[src/rtl/rr_stage_pkg.sv]
// Shared constants for the register-read stage: sizes and control-bundle bit positions.
package rr_stage_pkg;
    localparam int NREGS          = 8;
    localparam int IDX_W          = 3;
    localparam int DW             = 32;
    localparam int CTRL_W         = 7;
    localparam int CTRL_REG_WRITE = 0;
    localparam int CTRL_USE_IMM   = 1;
endpackage

[src/rtl/reg32.sv]
// One architectural register: async-reset storage with a write enable.
module reg32
    import rr_stage_pkg::*;
(
    input  logic          clk,
    input  logic          rst,
    input  logic          i_we,
    input  logic [DW-1:0] i_d,
    output logic [DW-1:0] o_q
);
    logic [DW-1:0] r_q;

    always_ff @(posedge clk or posedge rst) begin
        if (rst) begin
            r_q <= '0;
        end else if (i_we) begin
            r_q <= i_d;
        end
    end

    assign o_q = r_q;
endmodule

[src/rtl/rr_scoreboard.sv]
// Per-register busy bits tracking the single in-flight writer in EX.
module rr_scoreboard
    import rr_stage_pkg::*;
(
    input  logic             clk,
    input  logic             rst,
    input  logic             set_en,
    input  logic [IDX_W-1:0] set_idx,
    input  logic             clr_en,
    input  logic [IDX_W-1:0] clr_idx,
    input  logic             flush,
    output logic [NREGS-1:0] busy
);
    logic [NREGS-1:0] r_busy;

    // Flush beats everything; a new writer's set beats the retiring writer's clear.
    generate
        for (genvar gi = 0; gi < NREGS; gi++) begin : g_busy
            always_ff @(posedge clk or posedge rst) begin
                if (rst) begin
                    r_busy[gi] <= 1'b0;
                end else if (flush) begin
                    r_busy[gi] <= 1'b0;
                end else if (set_en && set_idx == IDX_W'(gi)) begin
                    r_busy[gi] <= 1'b1;
                end else if (clr_en && clr_idx == IDX_W'(gi)) begin
                    r_busy[gi] <= 1'b0;
                end
            end
        end
    endgenerate

    assign busy = r_busy;
endmodule

[src/rtl/rr_stage.sv]
// Register-read stage: regfile with writeback bypass, RAW hazard detection and bubble/stall control.
module rr_stage
    import rr_stage_pkg::*;
(
    input  logic              clk,
    input  logic              rst,
    input  logic              valid_in,
    input  logic [31:0]       pc_in,
    input  logic [2:0]        instr_length_in,
    input  logic [CTRL_W-1:0] ctrl_in,
    input  logic [IDX_W-1:0]  src1_idx,
    input  logic [IDX_W-1:0]  src2_idx,
    input  logic [IDX_W-1:0]  dst_idx_in,
    input  logic [DW-1:0]     imm_in,
    input  logic              stall_in,
    input  logic              flush,
    input  logic              wb_valid,
    input  logic [IDX_W-1:0]  wb_idx,
    input  logic [DW-1:0]     wb_data,
    output logic [31:0]       pc_out,
    output logic [2:0]        instr_length_out,
    output logic [CTRL_W-1:0] ctrl_out,
    output logic [IDX_W-1:0]  dst_idx_out,
    output logic [DW-1:0]     src1_out,
    output logic [DW-1:0]     src2_out,
    output logic              valid_out,
    output logic              stall_out
);
    logic [DW-1:0]    w_rf [NREGS];
    logic [NREGS-1:0] w_busy;
    logic             w_use_imm;
    logic             w_fwd1;
    logic             w_fwd2;
    logic             w_hazard;
    logic             w_issue;

    generate
        for (genvar gi = 0; gi < NREGS; gi++) begin : g_rf
            reg32 u_reg (
                .clk  (clk),
                .rst  (rst),
                .i_we (wb_valid && wb_idx == IDX_W'(gi)),
                .i_d  (wb_data),
                .o_q  (w_rf[gi])
            );
        end
    endgenerate

    rr_scoreboard u_sb (
        .clk     (clk),
        .rst     (rst),
        .set_en  (w_issue && ctrl_in[CTRL_REG_WRITE]),
        .set_idx (dst_idx_in),
        .clr_en  (wb_valid),
        .clr_idx (wb_idx),
        .flush   (flush),
        .busy    (w_busy)
    );

    // A writeback landing this cycle both supplies the operand and resolves its hazard.
    always_comb begin
        w_use_imm = ctrl_in[CTRL_USE_IMM];
        w_fwd1    = wb_valid && (wb_idx == src1_idx);
        w_fwd2    = wb_valid && (wb_idx == src2_idx);
        src1_out  = w_fwd1 ? wb_data : w_rf[src1_idx];
        src2_out  = w_use_imm ? imm_in : (w_fwd2 ? wb_data : w_rf[src2_idx]);
        w_hazard  = valid_in && ((w_busy[src1_idx] && !w_fwd1) ||
                                 (w_busy[src2_idx] && !w_use_imm && !w_fwd2));
        w_issue   = valid_in && !w_hazard && !stall_in && !flush;
        valid_out = valid_in && !w_hazard && !flush;
        stall_out = stall_in || w_hazard;
    end

    assign pc_out           = pc_in;
    assign instr_length_out = instr_length_in;
    assign ctrl_out         = ctrl_in;
    assign dst_idx_out      = dst_idx_in;
endmodule

[config.mk]
export PLATFORM = ihp-sg13g2
export DESIGN_NAME = rr_stage
export DESIGN_NICKNAME = d
export VERILOG_FILES = /design/src/rtl/rr_stage_pkg.sv /design/src/rtl/reg32.sv /design/src/rtl/rr_scoreboard.sv /design/src/rtl/rr_stage.sv
export SDC_FILE = /design/constraint.sdc
export NUM_CORES = 1
export LEC_CHECK = 0
export BUFFER_PORTS_ARGS = -buffer_cell sg13g2_buf_4
export CAP_MARGIN = 20
export CORE_MARGIN = 20
export CORE_UTILIZATION = 64
export CTS_BUF_LIST = sg13g2_buf_8
export CTS_CLUSTER_DIAMETER = 30
export DETAILED_ROUTE_END_ITERATION = 8
export PLACE_DENSITY_LB_ADDON = 0.3
export REMOVE_ABC_BUFFERS = 1
export SYNTH_ARGS = -nofsm -noshare
export SYNTH_HDL_FRONTEND = slang
export SYNTH_HIERARCHICAL = 1
export SYNTH_SLANG_ARGS = --single-unit
[constraint.sdc]
create_clock -name clk -period 2.2 [get_ports clk]
set_input_delay 0.33 -clock clk [delete_from_list [all_inputs] [get_ports clk]]
set_output_delay 0.33 -clock clk [all_outputs]
set_load 0.1 [all_outputs]
[ihp-sg13g2_excerpts/config.mk]
# Some lines of ihp-sg13g2/config.mk
# A value set with ?= is a default, which the design's own settings replace.
export DONT_USE_CELLS += \
sg13g2_lgcp_1 \
sg13g2_sighold \
sg13g2_slgcp_1 \
sg13g2_dfrbp_2
export MIN_ROUTING_LAYER    ?= Metal2
export MAX_ROUTING_LAYER    ?= Metal5
[ihp-sg13g2_excerpts/tech.lef]
# Some lines of ihp-sg13g2/lef/sg13g2_tech.lef
LAYER Metal2
  TYPE ROUTING ;
  DIRECTION VERTICAL ;
  PITCH 0.48 ;
  WIDTH 0.20 ;
END Metal2
LAYER Metal3
  TYPE ROUTING ;
  DIRECTION HORIZONTAL ;
  PITCH 0.42 ;
  WIDTH 0.20 ;
END Metal3
LAYER Metal4
  TYPE ROUTING ;
  DIRECTION VERTICAL ;
  PITCH 0.48 ;
  WIDTH 0.20 ;
END Metal4
LAYER Metal5
  TYPE ROUTING ;
  DIRECTION HORIZONTAL ;
  PITCH 0.42 ;
  WIDTH 0.20 ;
END Metal5
# Some lines of ihp-sg13g2/lef/sg13g2_stdcell.lef
SITE CoreSite
  CLASS CORE ;
  SIZE 0.48 BY 3.78 ;
END CoreSite
[ihp-sg13g2_excerpts/setRC.tcl]
# Some lines of ihp-sg13g2/setRC.tcl
# Resistance in kohm and capacitance in pF, per um of wire. Final timing uses extracted values instead.
set_layer_rc -layer Metal2 -resistance 2.53519E-03 -capacitance 1.69121E-04
set_layer_rc -layer Metal3 -resistance 1.54329E-03 -capacitance 1.82832E-04
set_layer_rc -layer Metal4 -resistance 6.31424E-04 -capacitance 1.66454E-04
set_layer_rc -layer Metal5 -resistance 6.84051E-04 -capacitance 8.57431E-05
set_wire_rc -signal -resistance 2.07259E-03 -capacitance 1.73072E-04
set_wire_rc -clock -resistance 2.48603E-03 -capacitance 1.44812E-04
[ihp-sg13g2_excerpts/cells.lib]
/* Excerpt of the cell library that the flow read, with its values unchanged. It holds, for a
   selection of cell families, the type with the most instances after synthesis of the first run.
   Some cells of the worst setup path after layout of the first run are included. Delay tables are
   given for some arcs of that path, cut to the rows and columns near its slews and loads. Other
   cells, attributes and tables are omitted. */
/* ihp-sg13g2/lib/sg13g2_stdcell_typ_1p20V_25C.lib */
library (sg13g2_stdcell_typ_1p20V_25C) {
  delay_model : table_lookup;
  capacitive_load_unit (1,pf);
  leakage_power_unit : "1pW";
  time_unit : "1ns";
  voltage_unit : "1V";
  nom_temperature : 25;
  nom_voltage : 1.2;
  operating_conditions (sg13g2_stdcell_typ_1p20V_25C) {
    process : 1;
    temperature : 25;
    voltage : 1.2;
  }
  lu_table_template (TIMING_DELAY_7x7ds1) {
    variable_1 : input_net_transition;
    variable_2 : total_output_net_capacitance;
  }
  cell (sg13g2_a21oi_1) {
    area : 9.072;
    cell_leakage_power : 114.477;
    pin (Y) {
      direction : "output";
      function : "!((A1*A2)+B1)";
      max_capacitance : 0.3;
    }
    pin (A1) {
      direction : "input";
      capacitance : 0.00301392;
    }
    pin (A2) {
      direction : "input";
      capacitance : 0.00304949;
    }
    pin (B1) {
      direction : "input";
      capacitance : 0.00287829;
    }
  }
  cell (sg13g2_and4_1) {
    area : 14.5152;
    pin (X) {
      direction : "output";
      function : "(A*B*C*D)";
      max_capacitance : 0.3;
      timing () {
        related_pin : "D";
        timing_sense : positive_unate;
        timing_type : combinational;
        cell_rise (TIMING_DELAY_7x7ds1) {
          index_1 ("0.174, 0.3294, 0.6408");
          index_2 ("0.001, 0.0234, 0.039");
          values ( \
            "0.188147, 0.272422, 0.317811", \
            "0.219707, 0.306693, 0.352879", \
            "0.266848, 0.358678, 0.406037" \
          );
        }
      }
    }
    pin (A) {
      direction : "input";
      capacitance : 0.00236977;
    }
    pin (B) {
      direction : "input";
      capacitance : 0.00249579;
    }
    pin (C) {
      direction : "input";
      capacitance : 0.00249119;
    }
    pin (D) {
      direction : "input";
      capacitance : 0.00249915;
    }
  }
  cell (sg13g2_buf_1) {
    area : 7.2576;
    cell_leakage_power : 110.317;
    pin (X) {
      direction : "output";
      function : "A";
      max_capacitance : 0.3;
      timing () {
        related_pin : "A";
        timing_sense : positive_unate;
        timing_type : combinational;
        cell_rise (TIMING_DELAY_7x7ds1) {
          index_1 ("0.0186, 0.0966, 0.174");
          index_2 ("0.0234, 0.039, 0.0648");
          values ( \
            "0.115315, 0.158891, 0.230819", \
            "0.149228, 0.192875, 0.26469", \
            "0.170779, 0.214343, 0.286279" \
          );
        }
      }
    }
    pin (A) {
      direction : "input";
      capacitance : 0.00226339;
    }
  }
  cell (sg13g2_dfrbpq_1) {
    area : 48.9888;
    cell_leakage_power : 510.516;
    pin (Q) {
      direction : "output";
      function : "IQ";
      max_capacitance : 0.3;
    }
    pin (CLK) {
      direction : "input";
      capacitance : 0.00276968;
    }
    pin (D) {
      direction : "input";
      capacitance : 0.00141962;
    }
    pin (RESET_B) {
      direction : "input";
      capacitance : 0.00508666;
    }
    ff (IQ,IQN) {
      clear : "RESET_B'";
      clocked_on : "CLK";
      next_state : "D";
    }
  }
  cell (sg13g2_mux2_1) {
    area : 18.144;
    cell_leakage_power : 246.339;
    pin (X) {
      direction : "output";
      function : "(!S*A0)+(S*A1)";
      max_capacitance : 0.3;
    }
    pin (A0) {
      direction : "input";
      capacitance : 0.00278055;
    }
    pin (A1) {
      direction : "input";
      capacitance : 0.00288461;
    }
    pin (S) {
      direction : "input";
      capacitance : 0.00505031;
    }
  }
  cell (sg13g2_nand3_1) {
    area : 9.072;
    cell_leakage_power : 87.1848;
    pin (Y) {
      direction : "output";
      function : "!(A*B*C)";
      max_capacitance : 0.3;
      timing () {
        related_pin : "A";
        timing_sense : negative_unate;
        timing_type : combinational;
        cell_rise (TIMING_DELAY_7x7ds1) {
          index_1 ("0.0186, 0.0966, 0.174, 0.3294");
          index_2 ("0.001, 0.0234, 0.039");
          values ( \
            "0.0256186, 0.0893872, 0.132626", \
            "0.0492942, 0.132368, 0.176997", \
            "0.0610425, 0.166523, 0.216295", \
            "0.0764684, 0.219743, 0.282208" \
          );
        }
      }
      timing () {
        related_pin : "C";
        timing_sense : negative_unate;
        timing_type : combinational;
        cell_fall (TIMING_DELAY_7x7ds1) {
          index_1 ("0.0966, 0.174");
          index_2 ("0.001, 0.0234");
          values ( \
            "0.0828929, 0.223763", \
            "0.099889, 0.250183" \
          );
        }
      }
    }
    pin (A) {
      direction : "input";
      capacitance : 0.00287977;
    }
    pin (B) {
      direction : "input";
      capacitance : 0.00300949;
    }
    pin (C) {
      direction : "input";
      capacitance : 0.00297917;
    }
  }
  cell (sg13g2_xnor2_1) {
    area : 14.5152;
    pin (Y) {
      direction : "output";
      function : "!(A^B)";
      max_capacitance : 0.3;
      timing () {
        related_pin : "B";
        timing_sense : non_unate;
        timing_type : combinational;
        cell_rise (TIMING_DELAY_7x7ds1) {
          index_1 ("0.0186, 0.0966, 0.174");
          index_2 ("0.001, 0.0234, 0.039");
          values ( \
            "0.04714, 0.18021, 0.270233", \
            "0.0754391, 0.216223, 0.306536", \
            "0.0931871, 0.250497, 0.341779" \
          );
        }
      }
    }
    pin (A) {
      direction : "input";
      capacitance : 0.00562179;
    }
    pin (B) {
      direction : "input";
      capacitance : 0.00508831;
    }
  }
}
# Word-level counts from Yosys, hierarchy flattened
# Cells that the tools add are included.
classes:
  n_lt_le_gt_ge: 4
  n_eq_ne: 16
  mux: 37
  bitwise_logic: 2
  reduce_logical: 45
ops:
  columns: ["operator", "n"]
  rows:
  - ["$mux W32", 7]
  - ["$bmux W32 S3", 2]
  - ["$logic_and A1 B1 Y1", 27]
  - ["$mux W1", 26]
  - ["$eq A3 B3 Y1 const B", 8]
  - ["$reduce_bool A3 Y1", 8]
  - ["$eq A3 B2 Y1 const B", 4]
  - ["$ge A4 B4 Y1 const B", 2]
  - ["$lt A3 B4 Y1 const B", 2]
  - ["$not A3 Y4", 2]
  - ["$bmux W1 S3", 2]
  - ["$eq A3 B1 Y1 const B", 2]
  - ["$eq A3 B3 Y1", 2]
  - ["$logic_not A1 Y1", 6]
  - ["$logic_not A3 Y1", 2]
  - ["$logic_or A1 B1 Y1", 2]
word_totals:
  regBits: 264
  input_bits: 124
  wordCells: 120

# Depth between registers and ports, before layout
# Gate-level depths: netlist of the first run.
logic_depth:
  ltp_word: 14
  mapped_depth: 10

# Hierarchy
# Netlist of the first run, hierarchy kept.
modules_own_cells:
  columns: ["module", "instances", "cells_each", "area_per_inst_um2", "seq_area_each_um2"]
  rows:
  - ["reg32", 8, 69, 2338.8, 1567.6]
  - ["rr_stage", 1, 574, 9652.6, 0.0]
  - ["rr_scoreboard", 1, 48, 754.8, 391.9]

# Least setup slack after synthesis of the first run
# Ideal clock, no wire load.
synth_path:
  path_type: "input port to output port"
  startpoint: "input port src1_idx[2]"
  endpoint: "output port valid_out"
  arrival_time_ps: 1838
  required_ps: 1870
  setup_slack_ps: 32
  stages: 6
  n_path_buf: 2
  cell_sequence: "buf_16 buf_16 mux2_1 mux4_1 and2_1 nor3_1"
synth_between:
  elab_chain_len: 9
  elab_cells_between_ends: 11
synth_rtl:
  columns: ["item", "line_no", "rtl"]
  rows:
  - ["start: declaration", "rr_stage.sv:11", "input logic [IDX_W-1:0] src1_idx,"]
  - ["parallel branches: the longest is 3 deep, another holds $bmux W1 S3", null, null]
  - ["$logic_and A1 B1 Y1 *", "rr_stage.sv:67", "w_hazard = valid_in && ((w_busy[src1_idx] && !w_fwd1) ||"]
  - ["$logic_or A1 B1 Y1 *", "rr_stage.sv:67", null]
  - ["$logic_and A1 B1 Y1 *", "rr_stage.sv:67", null]
  - ["$logic_not A1 Y1 *", "rr_stage.sv:70", "valid_out = valid_in && !w_hazard && !flush;"]
  - ["$logic_and A1 B1 Y1 * (2 in series)", "rr_stage.sv:70", null]
  - ["end: declaration", "rr_stage.sv:26", "output logic valid_out,"]
# Mark *: on every way between the ends. The select of a mux whose other input is x is not followed.

# Worst setup path in the final report of the first run
layout_path:
  startpoint: "input port wb_idx[2]"
  endpoint: "output port src2_out[31]"
layout_between:
  elab_chain_len: 4
layout_rtl:
  columns: ["item", "line_no", "rtl"]
  rows:
  - ["start: declaration", "rr_stage.sv:18", "input logic [IDX_W-1:0] wb_idx,"]
  - ["$eq A3 B3 Y1", "rr_stage.sv:64", "w_fwd2 = wb_valid && (wb_idx == src2_idx);"]
  - ["$logic_and A1 B1 Y1", "rr_stage.sv:64", null]
  - ["$mux W32 (2 in series)", "rr_stage.sv:66", "src2_out = w_use_imm ? imm_in : (w_fwd2 ? wb_data : w_rf[src2_idx]);"]
  - ["end: declaration", "rr_stage.sv:25", "output logic [DW-1:0] src2_out,"]
# No other way between the ends.

# Cells and area after synthesis of the first run, for the excerpt's cell types
synth_cells_by_type:
  columns: ["cell", "n", "total_area_um2"]
  rows:
  - ["mux2_1", 277, 5025.9]
  - ["dfrbpq_1", 264, 12933.0]
  - ["nand3_1", 97, 880.0]
  - ["a21oi_1", 64, 580.6]
  - ["buf_1", 64, 464.5]
  - ["xnor2_1", 6, 87.1]
  - ["and4_1", 1, 14.5]
  - ["other types (22)", 401, 9131.9]
  - ["total", 1174, 29117.5]

# Worst setup path after layout of the first run, arc by arc
# Extracted parasitics: loads include the wires, and delays are computed at the effective capacitance, not at the whole load.
layout_path_start:
  path_type: "input port to output port"
  port_arrival_ns: 0.3300
layout_path_arcs:
  columns: ["cell", "arc", "edges", "wire_delay_in_ns", "input_transition_ns", "fanout", "load_cap_pF", "cell_delay_ns"]
  rows:
  - ["buf_4", "A->X", "rise->rise", 0.0001, 0.0002, 7, 0.0649, 0.1113]
  - ["xnor2_1", "B->Y", "rise->rise", 0.0040, 0.0789, 2, 0.0266, 0.2263]
  - ["and4_1", "D->X", "rise->rise", 0.0011, 0.2414, 3, 0.0118, 0.2431]
  - ["buf_1", "A->X", "rise->rise", 0.0000, 0.0725, 4, 0.0400, 0.1838]
  - ["buf_1", "A->X", "rise->rise", 0.0020, 0.1682, 6, 0.0344, 0.1995]
  - ["nand3_1", "C->Y", "rise->fall", 0.0003, 0.1462, 1, 0.0080, 0.1399]
  - ["nand3_1", "A->Y", "fall->rise", 0.0001, 0.0996, 1, 0.0048, 0.0642]
  - ["buf_4", "A->X", "rise->rise", 0.0000, 0.0484, 1, 0.1041, 0.1692]
layout_capture:
  arrival_time_ns: 1.6768
  required_ns: 1.8700
  setup_slack_ns: 0.1932

==> results.yml, run 1 <==
status:
  run_status: "finished, violations left"
  violations: "max-fanout violations"
timing:
  min_period_ns: 2.01
  setup_viol: 0
  fanout_violations: 1
  relSlewSlack: 0.840
  fmax_mhz: 498
  hold_viol_final: 0
  slew_viol_final: 0
  grt_setup_unrepaired: "false"
  fin_crit_sh: 0.912
  tightest_slew_ns: 0.401
  finClkSkew_ns: 0.00104
hold_path:
  hp-class: "in2reg"
  holdPathStages: 3
  hp-start: "dst_idx_in[1]"
  min_to: "u_sb/busy[2]$_DFFE_PP0P_"
floorplanning:
  start_util: 0.657
  die_h_um: 253
  die_w_um: 253
  rows: 55
  dieArea_sq_mm: 0.0642
  ios: 235
  coreArea_sq_mm: 0.0443
  n_tap_cell: 0
setup_path:
  cp.arrival_ns: 1.68
  r2r_slack_ns: 0.90
  critical_path_required_ns: 1.87
  start_kind: "primary input"
  r2r_cells: 7
  r2r-start: "u_sb/busy[6]$_DFFE_PP0P_"
  crit_family: "buffers and inverters"
  endpoint_kind: "primary output"
  path_class: "in2out"
  worstPathBufferInverterCount: 4
  worstReg2RegEnd: "u_sb/busy[5]$_DFFE_PP0P_"
  slowest_stage: "and4_1"
  path_cells: "buf_4 > xnor2_1 > and4_1 > buf_1 > buf_1 > nand3_1 > nand3_1 > buf_4"
  max_stage_delay_ns: 0.24
  critPathMaxFanout: 7
global_route:
  grt_antenna_before_repair: 0
  grtUsageTotal: 0.129
  grt_max_degree: 17
  first_global_vias: 11600
  grt_pass1_wl_mm: 94.5
  grt.overflow.total: 0
synth:
  syn_avg_cell_area_sq_um: 24.8
  syn_inst: 1174
  yosysTopAreaCellShare: 0.444
  synth.distinct_cells: 29
  synth.most_common_cell: "mux2_1"
  yosysWarnings: 12
  synthesis.area_sq_mm: 0.0291
  synth_largest_area_cell: "dfrbpq_1"
  synth_common_cells: "mux2_1 (277), dfrbpq_1 (264), mux4_1 (131), nand3_1 (97)"
  ys_seq_area_frac: 0.444
  ys.flop_type: "dfrbpq_1"
  ys_seq_elements: 264
  synth_area_leaders: "dfrbpq_1 (44%), mux2_1 (17%), mux4_1 (17%)"
placed_design:
  dp.cells: 1405
  io_buffers: 154
  gp_congestion: 0.534
  hpwl_mm: 47.5
drt:
  first_pass_iters: 5
  wire_per_inst_um: 41.4
  wirelength_metal2_mm: 33.5
  top_layer: "Metal5"
  wl_metal4_mm: 1.98
  vias: 11200
  routed_via_density: 7.23
  drc: 0
  wl_mm: 64.3
  metal3_length_mm: 28.5
  ant_nets: 0
  drt-initial-drc-count: 699
clock_tree:
  postCtsHoldBufs: 0
  ctsResizeCount: 0
  cts-root-buf: "buf_8"
  cts_num_sinks: 264
  cts_buffers: 83
  clock_latency_ns: 0.33
  cts_buffer_depth: 3
  cts_tree: "done"
  htree_levels: 4
  clk_pin_slew_ns: 0.02
cells_and_area:
  final_util: 0.749
  syn_to_final_growth_pct: 14.0
  drive_above_1_share: 0.234
  final_cells: 1551
  finalNetCount: 1617
  diodes: 0
power_and_ir_drop:
  leakage_nw: 996
  ir_drop_mv: 6.33
  p_per_area_mw_per_mm2: 521
run:
  max-cap-violations: 0
[metal layers]
layer / up-vias / global-route usage
Metal5: - / 0.00171
Metal4: 16 / 0.00235
Metal3: 306 / 0.204
Metal2: 5493 / 0.319
Metal1: 5398 / -
[stage by stage]
| step | TNS (ns) | instance area (sq um) | hold slack (ns) | worst slack [ns] | power [mW] |
|---|---|---|---|---|---|
| floorplan | -75.98 | 26200 | 0.309 | -1.40 | 10.5 |
| global placement | -0.757 | 30300 | 0.318 | -0.0929 | 11.6 |
| detailed placement | -0.429 | 30300 | 0.322 | -0.0656 | 11.7 |
| CTS | 0 | 33200 | 0.186 | 0.184 | 17.2 |
| global route | 0 | 33200 | 0.179 | 0.0697 | 17.7 |
| finish | 0 | 33200 | 0.211 | 0.193 | 17.3 |
[cells by family after synthesis]
logic type,synth area share
AO/OA/AOI/OAI,0.0249
XOR/XNOR,0.00299
flip-flops,0.444
AND/OR/NAND/NOR,0.0715
multiplexers,0.355
buffers and inverters,0.101
[cell type report]
cell class | instances | area, sq um
Inverter | 10 | 54.4
Multi-Input combinational cell | 750 | 13200
Sequential cell | 264 | 12900
Clock buffer | 111 | 2620
Clock inverter | 32 | 259
Fill cell | 1685 | 11100
Timing Repair Buffer | 384 | 4110
[worst reg2reg max path, stage delays in order (launching register included)]
cell and delay (ns):
dfrbpq_1 0.19, mux4_1 0.20, mux2_1 0.16, and3_1 0.12
nor4_2 0.13, nor2b_2 0.15, nand2_2 0.10, o21ai_1 0.12
[cells in the final DEF, fill, tap and decap left out]
| master | instances |
|---|---|
| nor2b_2 | 1 |
| inv_4 | 8 |
| nand2b_1 | 11 |
| nor2_1 | 38 |
| buf_2 | 41 |
| nand2_2 | 1 |
| buf_8 | 116 |
| inv_8 | 1 |
| nor4_2 | 1 |
| nand2_1 | 38 |
| and4_1 | 1 |
| xnor2_1 | 6 |
| mux2_2 | 16 |
| a21oi_1 | 64 |
| buf_4 | 161 |
| mux2_1 | 277 |
| nand2b_2 | 1 |
| or2_1 | 2 |
| nand3b_1 | 1 |
| buf_1 | 177 |
| nor2b_1 | 40 |
| mux4_1 | 131 |
| and2_1 | 1 |
| nand4_1 | 3 |
| dfrbpq_1 | 264 |
| and3_1 | 1 |
| nor3_1 | 3 |
| nand3_1 | 97 |
| inv_1 | 17 |
| inv_2 | 16 |
| o21ai_1 | 16 |
[timing repair]
action	in CTS	in global routing
setup endpoints to repair	13	0
hold endpoints to repair	0	0
setup buffers	3	0
[registers in the layout (all words and copies together) (netlist names)]
register	cells
g_rf.u_reg/o_q	256
u_sb/busy	8
[where the power goes]
group | internal, mW | switching, mW | total [mW]
registers | 7.75 | 0.575 | 8.33
logic | 1.64 | 1.74 | 3.38
clock network | 3.77 | 1.82 | 5.59
total | 13.2 | 4.13 | 17.3
[worst max-delay path by stage]
stage               startpoint            to  slack, ns  cells after the start
floorplan            wb_idx[0]     valid_out      -1.40                      4
global placement     wb_idx[2]  src2_out[10]      -0.09                      8
detailed placement   wb_idx[2]  src2_out[31]      -0.07                      8
CTS                  wb_idx[2]  src2_out[31]       0.18                      8
global route         wb_idx[2]  src2_out[31]       0.07                      8
finish               wb_idx[2]  src2_out[31]       0.19                      8
Note: power is estimated with default switching activity, not from simulation.
==> inputs of run 2 (changes only) <==
PLACE_DENSITY = 0.95   (was not set)
PLACE_DENSITY_LB_ADDON = not set   (was 0.3)
==> run 2 against run 1 <==
  * The flow still finishes with violations (max-fanout violations)
  * Core utilization down 0.40 points
  * Largest power group unchanged
  * First-iteration DRC count up 46%
  * Combinational power up 2%
  * Sequential share of layout area up 0.21 points
  * Largest cell class unchanged
  * Sequential power up 0.6%
  * Critical path depth unchanged
==> results.yml, run 2 (synthesized netlist as in run 1, its figures left out) <==
placed_design:
  io_buffers: 154
  hpwl_mm: 48.5
  gp_congestion: 0.530
floorplanning:
  start_util: 0.657
  rows: 55
  die_h_um: 253
  die_w_um: 253
  dieArea_sq_mm: 0.0642
  n_tap_cell: 0
  coreArea_sq_mm: 0.0443
  ios: 235
setup_path:
  slowest_stage: "nand4_1"
  crit_family: "buffers and inverters"
  worstReg2RegEnd: "u_sb/busy[3]$_DFFE_PP0P_"
  path_cells: "buf_4 > xnor2_1 > nand4_1 > buf_1 > buf_1 > nand3_1 > nand3_1 > buf_4"
  worstPathBufferInverterCount: 4
  r2r_cells: 7
  max_stage_delay_ns: 0.29
  critPathMaxFanout: 7
  critical_path_required_ns: 1.87
  path_class: "in2out"
  endpoint_kind: "primary output"
  start_kind: "primary input"
  r2r-start: "u_sb/busy[3]$_DFFE_PP0P_"
  r2r_slack_ns: 0.84
  cp.arrival_ns: 1.69
cells_and_area:
  drive_above_1_share: 0.225
  largest_reg_flops: 256
  finalNetCount: 1615
  syn_to_final_growth_pct: 13.4
  final_common_cell: "mux2_1"
  mostFrequentLayoutCells: "mux2_1 (277), dfrbpq_1 (264), buf_1 (178)"
  diodes: 0
  nFillCells: 1530
  final_util: 0.745
timing:
  finClkSkew_ns: 0.00233
  slew_viol_final: 0
  fanout_violations: 1
  fmax_mhz: 494
  hold_viol_final: 0
  grt_setup_unrepaired: "false"
  fin_setup_tns_ns: 0
  tightest_slew_ns: 0.597
  fin_crit_sh: 0.920
  setup_viol: 0
  relSlewSlack: 0.762
  timing.hold.ws_ns: 0.208
  min_period_ns: 2.02
run:
  max-cap-violations: 0
global_route:
  grt_pass1_wl_mm: 105
  grt_antenna_before_repair: 0
  first_global_vias: 12300
  grt.overflow.total: 0
  grtUsageTotal: 0.144
  grt_max_degree: 17
hold_path:
  min_to: "u_sb/busy[6]$_DFFE_PP0P_"
  holdPathStages: 3
  hp-start: "dst_idx_in[2]"
  hp-class: "in2reg"
clock_tree:
  htree_levels: 4
  cts_tree: "done"
  cts-root-buf: "buf_8"
  cts_buffers: 84
  cts_setup_buffers: 0
  clock_latency_ns: 0.33
  ctsResizeCount: 0
  postCtsHoldBufs: 0
  cts_buffer_depth: 3
  cts_num_sinks: 264
  clk_pin_slew_ns: 0.03
drt:
  wirelength_metal2_mm: 36.8
  first_pass_iters: 5
  metal3_length_mm: 28.6
  drc: 0
  routed_via_density: 7.94
  ant_nets: 0
  vias: 12200
  wl_metal4_mm: 5.59
  wl_mm: 71.2
  wire_per_inst_um: 46.2
  drt-initial-drc-count: 1020
power_and_ir_drop:
  ir_drop_mv: 5.06
  comb_power_share: 0.199
  seqPwrFrac: 0.484
  p_int_mw: 13.0
  sw_frac_of_total: 0.248
  p_per_area_mw_per_mm2: 525
  p_sw_mw: 4.29
  total_power_mw: 17.3
  p_clk_frac: 0.317
  leakage_nw: 1040
status:
  violations: "max-fanout violations"
  run_status: "finished, violations left"
-- run 2: cell types whose count changed in the layout (fill, tap and decap cells not counted), sizes merged --
cell  change
inv       -3
buf       -6
-- run 2: per-layer routing --
layer	GRT usage	vias to the layer above	share of wire
Metal5	0.00155	-	0.0044
Metal2	0.375	6087	0.52
Metal3	0.203	752	0.40
Metal4	0.0174	24	0.078
Metal1	-	5383	-
-- run 2: worst max path at each step --
stage	start	end	slack, ns	depth (start not counted)
2_1_floorplan	wb_idx[0]	valid_out	-1.40	4
3_3_place_gp	src1_idx[2]	src1_out[7]	0.25	7
3_5_place_dp	src1_idx[2]	src1_out[23]	0.19	8
4_1_cts	src2_idx[2]	src2_out[16]	0.17	8
5_1_grt	src2_idx[2]	src2_out[16]	0.10	8
6_report	src2_idx[2]	src2_out[9]	0.18	8
-- run 2: cell type report --
type,instances,area (sq um),share of cell area
Multi-Input combinational cell,750,13200,0.401
Clock buffer,108,2550,0.0771
Timing Repair Buffer,381,4040,0.122
Sequential cell,264,12900,0.392
Clock inverter,29,223,0.00676
Inverter,10,54.4,0.00165
-- run 2: per-stage QoR --
step	worst slack, ns	instances	instance area [sq um]
6_report	0.177	1542	33000
5_1_grt	0.101	1542	33000
4_1_cts	0.167	1542	33000
3_5_place_dp	0.187	1405	30300
3_3_place_gp	0.252	1405	30300
2_1_floorplan	-1.40	1024	26200
-- run 2: worst reg2reg max path, delay by kind of cell (launching register included) --
family | cells | stage delay, ns
AOI/OAI and AO/OA | 1 | 0.14
muxes | 2 | 0.36
and+or+nand+nor | 4 | 0.51
DFF | 1 | 0.20
-- run 2: power groups by stage --
stage / Sequential (mW) / Clock [mW] / Combinational [mW]
after floorplan: 8.10 / 0 / 2.42
after global placement: 8.27 / 0 / 3.25
after detailed placement: 8.34 / 0 / 3.35
after CTS: 8.36 / 5.45 / 3.44
after global routing: 8.45 / 5.68 / 3.61
final: 8.38 / 5.50 / 3.45
==> inputs of run 3 (changes only) <==
CORE_UTILIZATION = 60   (was 64)
PLACE_DENSITY = 0.9   (was 0.95)
SKIP_LAST_GASP = 1   (was not set)
clock period = 2.15 ns   (was 2.2 ns; I/O delays follow)
==> run 3 against run 2 <==
  * The run still ends with max-fanout violations unresolved
  * Combinational power up 1%
  * Wire length down 5.7%
  * Core utilization down 5.6 points
  * Die area up 5.6%
  * Largest cell class unchanged
  * Largest power group unchanged
==> results.yml, run 3 (synthesized netlist as in run 1, its figures left out) <==
power_and_ir_drop:
  p_int_mw: 12.8
  comb_power_share: 0.207
  p_clk_frac: 0.288
  seqPwrFrac: 0.505
  ir_drop_mv: 6.12
  p_sw_mw: 4.15
  sw_frac_of_total: 0.246
  leakage_nw: 1230
  p_per_area_mw_per_mm2: 517
drt:
  drt-initial-drc-count: 864
  routed_via_density: 7.72
  ant_nets: 0
  vias: 11700
  wl_metal4_mm: 4.05
  metal3_length_mm: 29.3
  wl_mm: 67.2
  first_pass_iters: 5
  drc: 0
  wire_per_inst_um: 44.2
  wirelength_metal2_mm: 33.5
setup_path:
  cp.arrival_ns: 1.77
  cpMostUsedCell: "buf_4"
  worstPathBufferInverterCount: 4
  critPathMaxFanout: 8
  critical_path_required_ns: 1.83
  endpoint_kind: "primary output"
  path_class: "in2out"
  max_stage_delay_ns: 0.33
  path_cells: "buf_4 > xnor2_1 > and4_1 > buf_4 > buf_2 > nand3_1 > nand3_1 > buf_4"
  slowest_stage: "and4_1"
  crit_family: "buffers and inverters"
  start_kind: "primary input"
global_route:
  grt_max_degree: 17
  grt_pass1_wl_mm: 99.8
  first_global_vias: 12100
  grt.overflow.total: 0
  grt_antenna_before_repair: 0
  grtUsageTotal: 0.128
cells_and_area:
  final_common_cell: "mux2_1"
  largest_reg_flops: 256
  nFillCells: 1851
  seqCellArea_sq_mm: 0.0129
  mostFrequentLayoutCells: "mux2_1 (277), dfrbpq_1 (264), buf_1 (174)"
  syn_to_final_growth_pct: 12.2
  diodes: 0
  drive_above_1_share: 0.218
  finalNetCount: 1605
  multiInputGateArea_sq_mm: 0.0132
placed_design:
  hpwl_mm: 48.5
  io_buffers: 154
  dp_slack_ns: 0.0558
  gp_congestion: 0.560
timing:
  tightest_slew_ns: 0.483
  fanout_violations: 1
  slew_viol_final: 0
  setup_viol: 0
  hold_viol_final: 0
  fin_crit_sh: 0.972
  finClkSkew_ns: 0.00177
  finalWorstSetupSlack_ns: 0.0608
  fmax_mhz: 479
  fin_setup_tns_ns: 0
  relSlewSlack: 0.807
  min_period_ns: 2.09
clock_tree:
  cts_tree: "done"
  clock_latency_ns: 0.33
  postCtsHoldBufs: 0
  clk_pin_slew_ns: 0.02
  cts_buffer_depth: 3
  cts-root-buf: "buf_8"
  cts_buffers: 80
  htree_levels: 4
  cts_num_sinks: 264
run:
  max-cap-violations: 0
floorplanning:
  rows: 57
  start_util: 0.615
  dieArea_sq_mm: 0.0678
  die_w_um: 260
  die_h_um: 260
  coreArea_sq_mm: 0.0474
  n_tap_cell: 0
  ios: 235
hold_path:
  hp-class: "in2reg"
status:
  violations: "max-fanout violations"
  run_status: "finished, violations left"
run 3: changes by cell type in the layout (fill, tap and decap cells not counted), sizes merged:
cell / delta
buf: -24
inv: +2
run 3: final timing paths:
check,start,to,slack [ns],depth (start not counted)
setup reg to reg,u_sb/busy[7]$_DFFE_PP0P_,u_sb/busy[6]$_DFFE_PP0P_,0.82,7
max in group asynchronous,rst,g_rf[2].u_reg/o_q[31]$_DFFE_PP0P_,1.00,5
hold reg to reg,g_rf[7].u_reg/o_q[17]$_DFFE_PP0P_,g_rf[7].u_reg/o_q[17]$_DFFE_PP0P_,0.33,1
hold / removal,wb_data[2],g_rf[7].u_reg/o_q[2]$_DFFE_PP0P_,0.21,2
setup / recovery,wb_idx[0],src2_out[5],0.06,8
min in group asynchronous,rst,u_sb/busy[1]$_DFFE_PP0P_,0.38,2
run 3: final cells by class:
class,count,area share
repair buffers,375,0.125
inverters,10,0.00167
flip-flops and latches,264,0.396
clock inverters,31,0.00728
multi-input cells,750,0.405
clock buffers,90,0.0650
run 3: what timing repair did:
action	in CTS	in global routing
gates resized for setup	0	1
setup endpoints to repair	0	12
setup buffers	0	1
run 3: power by group through the flow:
stage	Sequential (mW)	Clock [mW]	Combinational, mW
2_1_floorplan	8.29	0	2.48
3_3_place_gp	8.46	0	3.36
3_5_place_dp	8.52	0	3.44
4_1_cts	8.52	4.82	3.49
5_1_grt	8.61	5.04	3.67
6_report	8.54	4.86	3.50
run 3: per-layer routing:
metal / track usage / vias to the layer above / part of all wire
Metal4: 0.00731 / 16 / 0.060
Metal2: 0.318 / 5799 / 0.50
Metal3: 0.200 / 561 / 0.44
Metal5: 0.00101 / - / 0.0036
Metal1: - / 5359 / -
run 3: metrics by stage:
step	instance area [sq um]	util	instances	power [mW]	hold WS (ns)
after global routing	32700	0.690	1520	17.3	0.182
after detailed placement	30300	0.640	1398	12.0	0.322
after CTS	32700	0.689	1519	16.8	0.187
final	32700	0.690	1520	16.9	0.211
after floorplan	26200	-	1024	10.8	0.309
after global placement	30300	0.640	1398	11.8	0.318
